## config.mk

```make
export PLATFORM = asap7
export DESIGN_NAME = micro_sequencer
export DESIGN_NICKNAME = d
export VERILOG_FILES = /design/src/rtl/micro_sequencer.sv
export SDC_FILE = /design/constraint.sdc
export NUM_CORES = 1
export LEC_CHECK = 0
export ABC_AREA = 1
export BUFFER_PORTS_ARGS = -buffer_cell BUFx2_ASAP7_75t_R
export CAP_MARGIN = 20
export CORE_MARGIN = 1
export CORE_UTILIZATION = 54
export CORNER = TC
export DETAILED_ROUTE_END_ITERATION = 10
export PLACE_DENSITY = 0.9
export SLEW_MARGIN = 20
export SYNTH_ARGS = -nofsm -noshare
export SYNTH_HDL_FRONTEND = slang
export SYNTH_SLANG_ARGS = --single-unit
```

## constraint.sdc

```tcl
# times in ps, capacitances in fF
create_clock -name clk -period 270 [get_ports clk]
set_clock_uncertainty 10 [all_clocks]
set_input_delay 40.5 -clock clk [delete_from_list [all_inputs] [get_ports clk]]
set_output_delay 40.5 -clock clk [all_outputs]
set_load 5 [all_outputs]
```

## src/rtl/micro_sequencer.sv

```systemverilog
// micro_sequencer: next-address stage of the micro-programmed control unit.
// Chooses the next micro-program counter from the sequencing field. Holds a
// small return stack for micro-subroutines and a RUN/HALTED state machine.
module micro_sequencer #(
  parameter int             AW          = 8,
  parameter logic [AW-1:0]  FETCH_ADDR  = '0,
  parameter logic [AW-1:0]  MAP_BASE    = AW'('h20),
  parameter int             MAP_SHIFT   = 2,
  parameter int             STACK_DEPTH = 4
) (
  input  logic                         clk,
  input  logic                         rst_n,
  input  logic [2:0]                   next_sel,
  input  logic [AW-1:0]                next_addr,
  input  logic [4:0]                   opcode,
  input  logic                         jmp,
  input  logic                         stall,
  input  logic                         resume,
  output logic [AW-1:0]                upc,
  output logic                         halted,
  output logic [$clog2(STACK_DEPTH):0] sp,
  output logic                         stack_err
);

  localparam int IW = $clog2(STACK_DEPTH);

  typedef enum logic [2:0] {
    SEL_INC   = 3'd0,
    SEL_MAP   = 3'd1,
    SEL_JUMP  = 3'd2,
    SEL_CJMP  = 3'd3,
    SEL_CALL  = 3'd4,
    SEL_RET   = 3'd5,
    SEL_FETCH = 3'd6,
    SEL_HALT  = 3'd7
  } sel_e;

  typedef enum logic {
    ST_RUN    = 1'b0,
    ST_HALTED = 1'b1
  } state_e;

  state_e        state_q;
  logic [AW-1:0] upc_q;
  logic [IW:0]   sp_q;
  logic          err_q;
  logic          halted_q;
  logic [AW-1:0] stack_q [STACK_DEPTH];

  logic [AW-1:0] upc_inc;
  logic [AW-1:0] map_addr;
  logic [AW-1:0] pop_addr;
  logic [IW-1:0] pop_idx;
  logic          stack_full;
  logic          stack_empty;
  logic          push_en;
  sel_e          sel;

  assign sel         = sel_e'(next_sel);
  // Both sums wrap modulo 2^AW; opcode is widened before the shift so no
  // dispatch bits are lost when the shifted opcode exceeds 5 bits.
  assign upc_inc     = upc_q + AW'(1);
  assign map_addr    = MAP_BASE + (AW'(opcode) << MAP_SHIFT);
  assign stack_full  = (sp_q == (IW+1)'(STACK_DEPTH));
  assign stack_empty = (sp_q == '0);
  // Low bits of sp-1 address the top entry; a full stack (sp=DEPTH) wraps
  // to the last slot, which is exactly the top.
  assign pop_idx     = sp_q[IW-1:0] - IW'(1);
  assign pop_addr    = stack_q[pop_idx];
  assign push_en     = !stall && (state_q == ST_RUN) && (sel == SEL_CALL) && !stack_full;

  // Return-stack storage: written on a non-overflowing CALL, never reset.
  always_ff @(posedge clk) begin
    if (push_en) begin
      stack_q[sp_q[IW-1:0]] <= upc_inc;
    end
  end

  // Sequencer FSM: micro-PC, stack pointer, sticky error and halted flag.
  always_ff @(posedge clk or negedge rst_n) begin
    if (!rst_n) begin
      state_q  <= ST_RUN;
      upc_q    <= FETCH_ADDR;
      sp_q     <= '0;
      err_q    <= 1'b0;
      halted_q <= 1'b0;
    end else if (!stall) begin
      case (state_q)
        ST_RUN: begin
          case (sel)
            SEL_INC:   upc_q <= upc_inc;
            SEL_MAP:   upc_q <= map_addr;
            SEL_JUMP:  upc_q <= next_addr;
            SEL_CJMP:  upc_q <= jmp ? next_addr : upc_inc;
            SEL_CALL: begin
              upc_q <= next_addr;
              if (stack_full) begin
                err_q <= 1'b1;
              end else begin
                sp_q <= sp_q + (IW+1)'(1);
              end
            end
            SEL_RET: begin
              if (stack_empty) begin
                upc_q <= FETCH_ADDR;
                err_q <= 1'b1;
              end else begin
                upc_q <= pop_addr;
                sp_q  <= sp_q - (IW+1)'(1);
              end
            end
            SEL_FETCH: upc_q <= FETCH_ADDR;
            SEL_HALT: begin
              state_q  <= ST_HALTED;
              halted_q <= 1'b1;
            end
            default:   upc_q <= upc_q;
          endcase
        end
        ST_HALTED: begin
          if (resume) begin
            upc_q    <= upc_inc;
            state_q  <= ST_RUN;
            halted_q <= 1'b0;
          end
        end
        default: begin
          state_q  <= ST_RUN;
          halted_q <= 1'b0;
        end
      endcase
    end
  end

  assign upc       = upc_q;
  assign halted    = halted_q;
  assign sp        = sp_q;
  assign stack_err = err_q;

endmodule

```

==> Word level (Yosys, flattened, before mapping) <==
Memories as Yosys holds them, arrays and structs flattened.
Cells that the tools add are included.
{ "totals": {"reg_bits": 14, "ram_bits": 32, "in_bits": 21, "out_inout_bits": 13, "word_cells": 60, "memories": 1} }
{ "mem_list": {"columns": ["memory", "depth", "word_bits", "read_ports", "rd_ports_with_merged_regs", "wr", "line_no", "text"], "rows": [
  ["stack_q", 4, 8, 1, 0, 1, "48", "logic [AW-1:0] stack_q [STACK_DEPTH];"]
]} }
{ "classes": {"n_addsub": 5, "eq_ne": 15, "muxes": 19, "bitwise_logic": 2, "reduce_logical": 13} }
{ "ops": {"columns": ["op", "n"], "rows": [
  ["$pmux 8 s6", 1],
  ["$mux 8", 3],
  ["$pmux 8 s2", 1],
  ["$eq 3x3->1 const B", 5],
  ["$ne 2x2->1 const B", 5],
  ["$reduce_and 5->1", 2],
  ["$add 6x7->8 const A", 1],
  ["$add 8x1->8 const B", 1],
  ["$mux 1", 8],
  ["$ne 7x2->1 const B", 1],
  ["$eq 3x2->1 const B", 2],
  ["$logic_not 3->1", 2],
  ["$mux 3", 2],
  ["$pmux 1 s2", 3],
  ["$pmux 3 s2", 1],
  ["$reduce_and 3->1", 2],
  ["$add 3x1->3 const B", 1],
  ["$eq 3x1->1 const B", 1],
  ["$logic_and 1x1->1", 3],
  ["$sub 3x1->3 const B", 1],
  ["$logic_not 1->1", 2],
  ["$ne 2x1->1 const B", 1],
  ["$not 1->1", 2],
  ["$reduce_bool 2->1", 1],
  ["2 further kinds", 2]
]} }

==> Depth between registers and ports, before layout <==
Gate-level depths: netlist of the first run.
{ "depth": {"ltp_word": 6, "depth_mapped": 10, "ltp_nobuf": 8} }

==> Worst setup path before layout of the first run <==
OpenSTA, ideal clock, no wires.
{ "synth_path": {"path_kind": "reg2reg", "start": "register sp_q[1], in the netlist sp[1]", "end": "memory stack_q[1][5]", "setup_time_ps": 17.5, "arrival_ps": 270.7, "t_required_ps": 242.5, "path_slack_ps": -28.2, "stages_incl_launch_ff": 7, "path_buffers": 2, "synth_period_minus_slack_ps": 298.2, "cell_sequence": "DFFASRHQNx1 > BUFx12f > INVx1 > NOR2x2 > NAND2x2 > BUFx12f > OA21x2"} }
{ "synth_via": {"elab_chain_len": 5} }
{ "synth_lines": {"columns": ["element", "line_no", "text"], "rows": [
  ["start, declared", "45", "logic [IW:0] sp_q;"],
  ["start signal, assigned", "100", "sp_q <= sp_q + (IW+1)'(1);"],
  ["start signal, assigned", "109", "sp_q <= sp_q - (IW+1)'(1);"],
  ["$eq 3x3->1", "64", "assign stack_full = (sp_q == (IW+1)'(STACK_DEPTH));"],
  ["$logic_not 1->1", "70", "assign push_en = !stall && (state_q == ST_RUN) && (sel == SEL_CALL) && !stack_full;"],
  ["$logic_and 1x1->1", "70", null],
  ["$mux 1", "74", "if (push_en) begin"],
  ["$mux 1 (implied by the code)", "75", "stack_q[sp_q[IW-1:0]] <= upc_inc;"],
  ["end, declared", "48", null]
]} }
Parallel ways exist; a longest one is shown, timed or not.

==> Worst setup path after layout of the first run <==
{ "layout_path": {"start": "register sp_q[1], in the netlist sp[1]", "end": "memory stack_q[1][4]"} }
Same word-level chain as after synthesis.

==> impl_metrics.tcl, run 1 <==
set metrics [dict create \
    hp-class "input pin to register" \
    timing.rr.end "stack_q[1][4]" \
    cp-start-kind "register" \
    fin_crit_sh 1.046 \
    grt.overflow.total 0 \
    yosys.cell_types.count 27 \
    fin_total_pwr_mw 1.196 \
    clk_pin_slew_worst_paths_ps 47 \
    rsz0062_at_grt "true" \
    grt_pass1_wl_um 1340 \
    clock.fmax_mhz 3541 \
    design_area_um2 50.97 \
    start_util 0.5507 \
    violations "negative setup slack" \
    finalHoldViolations 0 \
    avgViaCountPerCell 6.344 \
    final_max_slew_viol_count 0 \
    swShare 0.4139 \
    yosys_warnings 1 \
    max_slew_margin 0.7900 \
    yosysTopAreaCellShare 0.2242 \
    pwr-share-clk 0.139 \
    cts_made_buffers 5 \
    criticalPathCategory "register to register" \
    vias 2969 \
    arrival_ps 321 \
    grt_pass1_vias 2860 \
    drt_iter0_markers 22 \
    grt_max_degree 16 \
    syn_area_um2 41.63 \
    nNetsFinal 424 \
    synth-seq-cells 46 \
    pwr-share-comb 0.537 \
    clkSinkCount 46 \
    fillers 305 \
    crit_path_end "stack_q[1][4]" \
    outcome "finished, violations left" \
    dr_wl_m4_um 80 \
    startpoint "sp[1]" \
    core_area_um2 75.58 \
    wl_m2_um 290 \
    setup_viol 27 \
    endpoint_kind "register" \
    r2r_cells 9 \
    clk_path_buf_depth 2 \
    pwr_density_cell_mw_per_mm2 23460 \
    wl_per_cell_um 1.801 \
    htreeDepth 2 \
    tightest_slew_ps 67.19 \
    n_antenna_cell 0 \
    wl_um 843 \
    r2r-start "sp[1]" \
    setup-tns-final_ps -138.0 \
    wl_m3_um 459 \
    grt_usage 0.09174 \
    die_area_um2 116.2 \
    gp_congestion 0.5450 \
    power_leakage_nw 43.82 \
    ios 34 \
    seq_power_share 0.324 \
    final_cells 468 \
    preCtsSetupSlack_ps 0.8865 \
    final_cell_mix "43 x BUFx2, 37 x INVx1, 33 x NOR2x1" \
    setup_ws_ps -12.40 \
    clk_latency_ps 59 \
    final_common_cell "BUFx2" \
    root_buffer "BUFx2" \
    die_w_um 10.78 \
    rows 32 \
    final_antenna_net_count 0 \
    drc 0 \
    ff2ff_setup_slack_ps -12 \
    drive_gt1_frac 0.3985 \
    die_h_um 10.78 \
    cap_violations 0 \
    dpl.cell_count 439 \
    synth_top_cell_by_area "DFFHQNx1" \
    place_area_um2 47.34 \
    ys_seq_area_frac 0.3517 \
    cp_max_fo 5 \
    ir_drop_mv 4.753 \
    power_switching_mw 0.4951 \
    synth.area.top_cells "DFFHQNx1 22%, DFFASRHQNx1 13%, NOR2x1 8.2%" \
    syn_inst 315 \
    port_buffers 33 \
    period_needed_ps 282.4 \
    p_int_mw 0.7009 \
    dp_hpwl_um 625.1 \
    syn2layout_area_growth_pct 22.45 \
    cts_tree "done" \
    syn_area_per_cell_um2 0.1321 \
    dr.pass1.iters 4 \
    required_ps 308 \
]
[worst min path at each step]
stage	from	to	slack, ps	cells past startpoint
5_1_grt	next_addr[1]	upc[1]	3	4
3_5_place_dp	rst_n	sp[2]	40	1
4_1_cts	next_addr[1]	upc[1]	4	4
6_report	next_addr[1]	upc[1]	4	4
2_1_floorplan	rst_n	halted	9	0
3_3_place_gp	rst_n	sp[2]	39	1
[layer usage]
layer	track usage	vias up	part of all wire
M5	0.02296	0	0.014
M1	-	1179	-
M2	0.1936	1593	0.34
M6	0	0	0
M3	0.2030	177	0.54
M7	0	-	0
M4	0.02317	20	0.095
[cell usage after synthesis, drive strengths merged]
cell        n
AND2        6
OA21       15
OA22        6
DFFHQN     32
AO21       29
OAI22       1
AOI22       6
TIEHI       1
INV        44
NOR2       40
XOR2        6
NAND2      42
XNOR2       3
BUF        11
AOI21      20
AND3        7
OAI21      25
NAND3       7
DFFASRHQN  14
[power groups by stage]
| stage | Clock (mW) | Combinational (mW) | Sequential, mW |
|---|---|---|---|
| after floorplan | 0 | 0.493 | 0.390 |
| after global placement | 0 | 0.578 | 0.394 |
| after detailed placement | 0 | 0.586 | 0.395 |
| after CTS | 0.165 | 0.614 | 0.387 |
| after global routing | 0.169 | 0.665 | 0.392 |
| final | 0.166 | 0.642 | 0.388 |
[worst max-delay path, cell delays in order (launching register included)]
cell,delay (ps)
DFFASRHQNx1,82
NAND2x2,27
INVx4,11
NAND2x2,11
AND3x1,30
BUFx6f,25
NAND2x2,16
BUFx6f,26
NOR2x1,13
AO21x2,18
[state kept, by name (all words and copies together), names as in the netlist]
register / flops
stack_q: 32
upc: 8
sp: 3
halted: 1
stack_err: 1
state_q: 1
[logic make-up (layout without fill, tap and decap cells)]
group / Yosys count / count (layout) / synth area share
buf+inv: 55 / 131 / 0.09212
simple gates: 102 / 102 / 0.2476
compound gates: 102 / 102 / 0.2729
flops: 46 / 46 / 0.3517
other cells: 1 / 14 / 0.001051
xor+xnor: 9 / 9 / 0.03468
[through the flow]
stage,hold WS [ps],utilization
final,4.436,0.6744
after global routing,3.319,0.6744
after CTS,4.064,0.6599
after detailed placement,40.06,0.6264
after global placement,38.73,0.6264
after floorplan,9.337,-
[area by class of cell]
cell class	count	area, um^2	share of cell area
Clock inverter	1	0.07290	0.001430
Tie cell	14	0.6124	0.01201
Inverter	44	2.085	0.04090
Clock buffer	7	1.239	0.02431
Tap cell	64	1.866	0.03661
Multi-Input combinational cell	213	23.46	0.4602
Sequential cell	46	14.64	0.2872
Timing Repair Buffer	79	6.998	0.1373
[repair_timing]
item	in CTS	in global routing
gates resized for setup	5	9
endpoints found under the setup margin	15	41
cloned	1	1
pin swaps	4	5
endpoints found under the hold margin	16	0
setup buffers	7	8
hold buffers	5	0
No activity file was read; power rests on OpenSTA's default activity.
==> run 2: changes to the inputs <==
- PLACE_DENSITY: 0.9 -> 0.79
==> run 2 against run 1 <==
  * Critical endpoint is now stack_q[1][3]
  * Worst hold slack better by 2.2 ps
  * First-iteration DRC count is 82% higher
  * Clock power shrank 13%
  * Sequential power shrank 1%
  * Critical path depth is the same
  * Highest routed layer unchanged
  * The run still ends with negative setup slack unresolved
==> impl_metrics.tcl, run 2 (same netlist as run 1, synthesis figures left out) <==
set metrics [dict create \
    cap_violations 0 \
    hold_slack_ps 6.632 \
    m4_usage 0.03102 \
    ir_drop_mv 5.264 \
    dr.pass1.iters 3 \
    die_h_um 10.78 \
    die_w_um 10.78 \
    grt_pass1_vias 2740 \
    dpl.cell_count 434 \
    port_buffers 33 \
    cp-start-kind "register" \
    grt.overflow.total 0 \
    vias 2859 \
    avgViaCountPerCell 6.188 \
    preCtsSetupSlack_ps -7.890 \
    setup_ws_ps -4.216 \
    dp_hpwl_um 609.3 \
    final_max_slew_viol_count 0 \
    core_area_um2 75.58 \
    required_ps 307 \
    clk_path_buf_depth 2 \
    cp_max_fo 8 \
    clkSinkCount 46 \
    max_slew_margin 0.7997 \
    die_area_um2 116.2 \
    clock.fmax_mhz 3647 \
    clk_latency_ps 57 \
    pwr_density_cell_mw_per_mm2 22850 \
    largest_reg_flops 32 \
    cts_tree "done" \
    arrival_ps 311 \
    tightest_slew_ps 64.11 \
    wl_um 747 \
    drc 0 \
    gp_congestion 0.5496 \
    drive_gt1_frac 0.3844 \
    drt_iter0_markers 40 \
    finalHoldViolations 0 \
    n_antenna_cell 0 \
    grt_pass1_wl_um 1240 \
    final_cell_mix "42 x BUFx2, 36 x INVx1, 36 x NOR2x1" \
    use_m2 0.1761 \
    endpoint_kind "register" \
    violations "negative setup slack" \
    wl_per_cell_um 1.617 \
    nNetsFinal 418 \
    outcome "finished, violations left" \
    htreeDepth 2 \
    rows 32 \
    hp-class "input pin to register" \
    setup_viol 14 \
    fin_crit_sh 1.016 \
    fin_util 0.6657 \
    period_needed_ps 274.2 \
    final_cells 462 \
    rsz0062_at_grt "true" \
    ios 34 \
    syn2layout_area_growth_pct 20.88 \
    grt_max_degree 15 \
    busiest_layer "M3" \
    clk_pin_slew_worst_paths_ps 43 \
    grtUsagem3 0.1840 \
    final_common_cell "BUFx2" \
    start_util 0.5507 \
    power_leakage_nw 43.01 \
    criticalPathCategory "register to register" \
    root_buffer "BUFx2" \
    grt_usage 0.08429 \
    cts_made_buffers 5 \
    final_antenna_net_count 0 \
]
-- run 2: routing by layer --
layer	wire length (um)	vias up
M1	-	1167
M2	274	1547
M3	392	128
M4	66	17
M5	13	0
M6	0	0
M7	0	-
-- run 2: final timing paths --
| check | start | endpoint | slack (ps) | cells after the start |
|---|---|---|---|---|
| max in group asynchronous | rst_n | sp[1] | 209 | 4 |
| min in group asynchronous | rst_n | halted | 15 | 4 |
| min reg2reg | stack_q[3][1] | stack_q[3][1] | 52 | 2 |
| max reg2reg | sp[1] | stack_q[1][3] | -4 | 9 |
| max | sp[1] | stack_q[1][3] | -4 | 9 |
| min | next_addr[0] | upc[0] | 7 | 5 |
-- run 2: where the power goes --
part | switching, mW | internal, mW
Combinational | 0.360 | 0.261
Sequential | 0.0442 | 0.340
Clock | 0.0666 | 0.0777
-- run 2: layout make-up --
cell class                      instances  area [um^2]
Clock buffer                            8        1.123
Fill cell                             384        25.27
Inverter                               44        2.100
Multi-Input combinational cell        213        23.28
Sequential cell                        46        14.64
Tap cell                               64        1.866
Tie cell                               14       0.6124
Timing Repair Buffer                   73        6.692
-- run 2: what timing repair did --
item | 4_1_cts | 5_1_grt
resized for setup | 6 | 9
hold buffers | 4 | 1
pin swaps | 4 | 2
setup endpoints to repair | 26 | 35
cloned | 0 | 1
endpoints found under the hold margin | 15 | 1
setup buffers | 10 | 4
-- run 2: stage by stage --
stage	TNS (ps)	power, mW	instance area (um^2)
3_3_place_gp	-14.22	0.9686	46.85
4_1_cts	-11.63	1.127	49.46
5_1_grt	-186.0	1.186	50.32
6_report	-32.76	1.150	50.32
3_5_place_dp	-47.43	0.9769	46.85
2_1_floorplan	-592.8	0.8832	42.24
-- run 2: worst max-delay path, stage by stage (launching register included) --
cell and delay, ps:
DFFASRHQNx1 80, NAND2x2 27, INVx4 11, NAND2x2 11, AND3x1 29, BUFx6f 24, NAND2x2 17, BUFx6f 26
NOR2x1 10, AO21x2 17
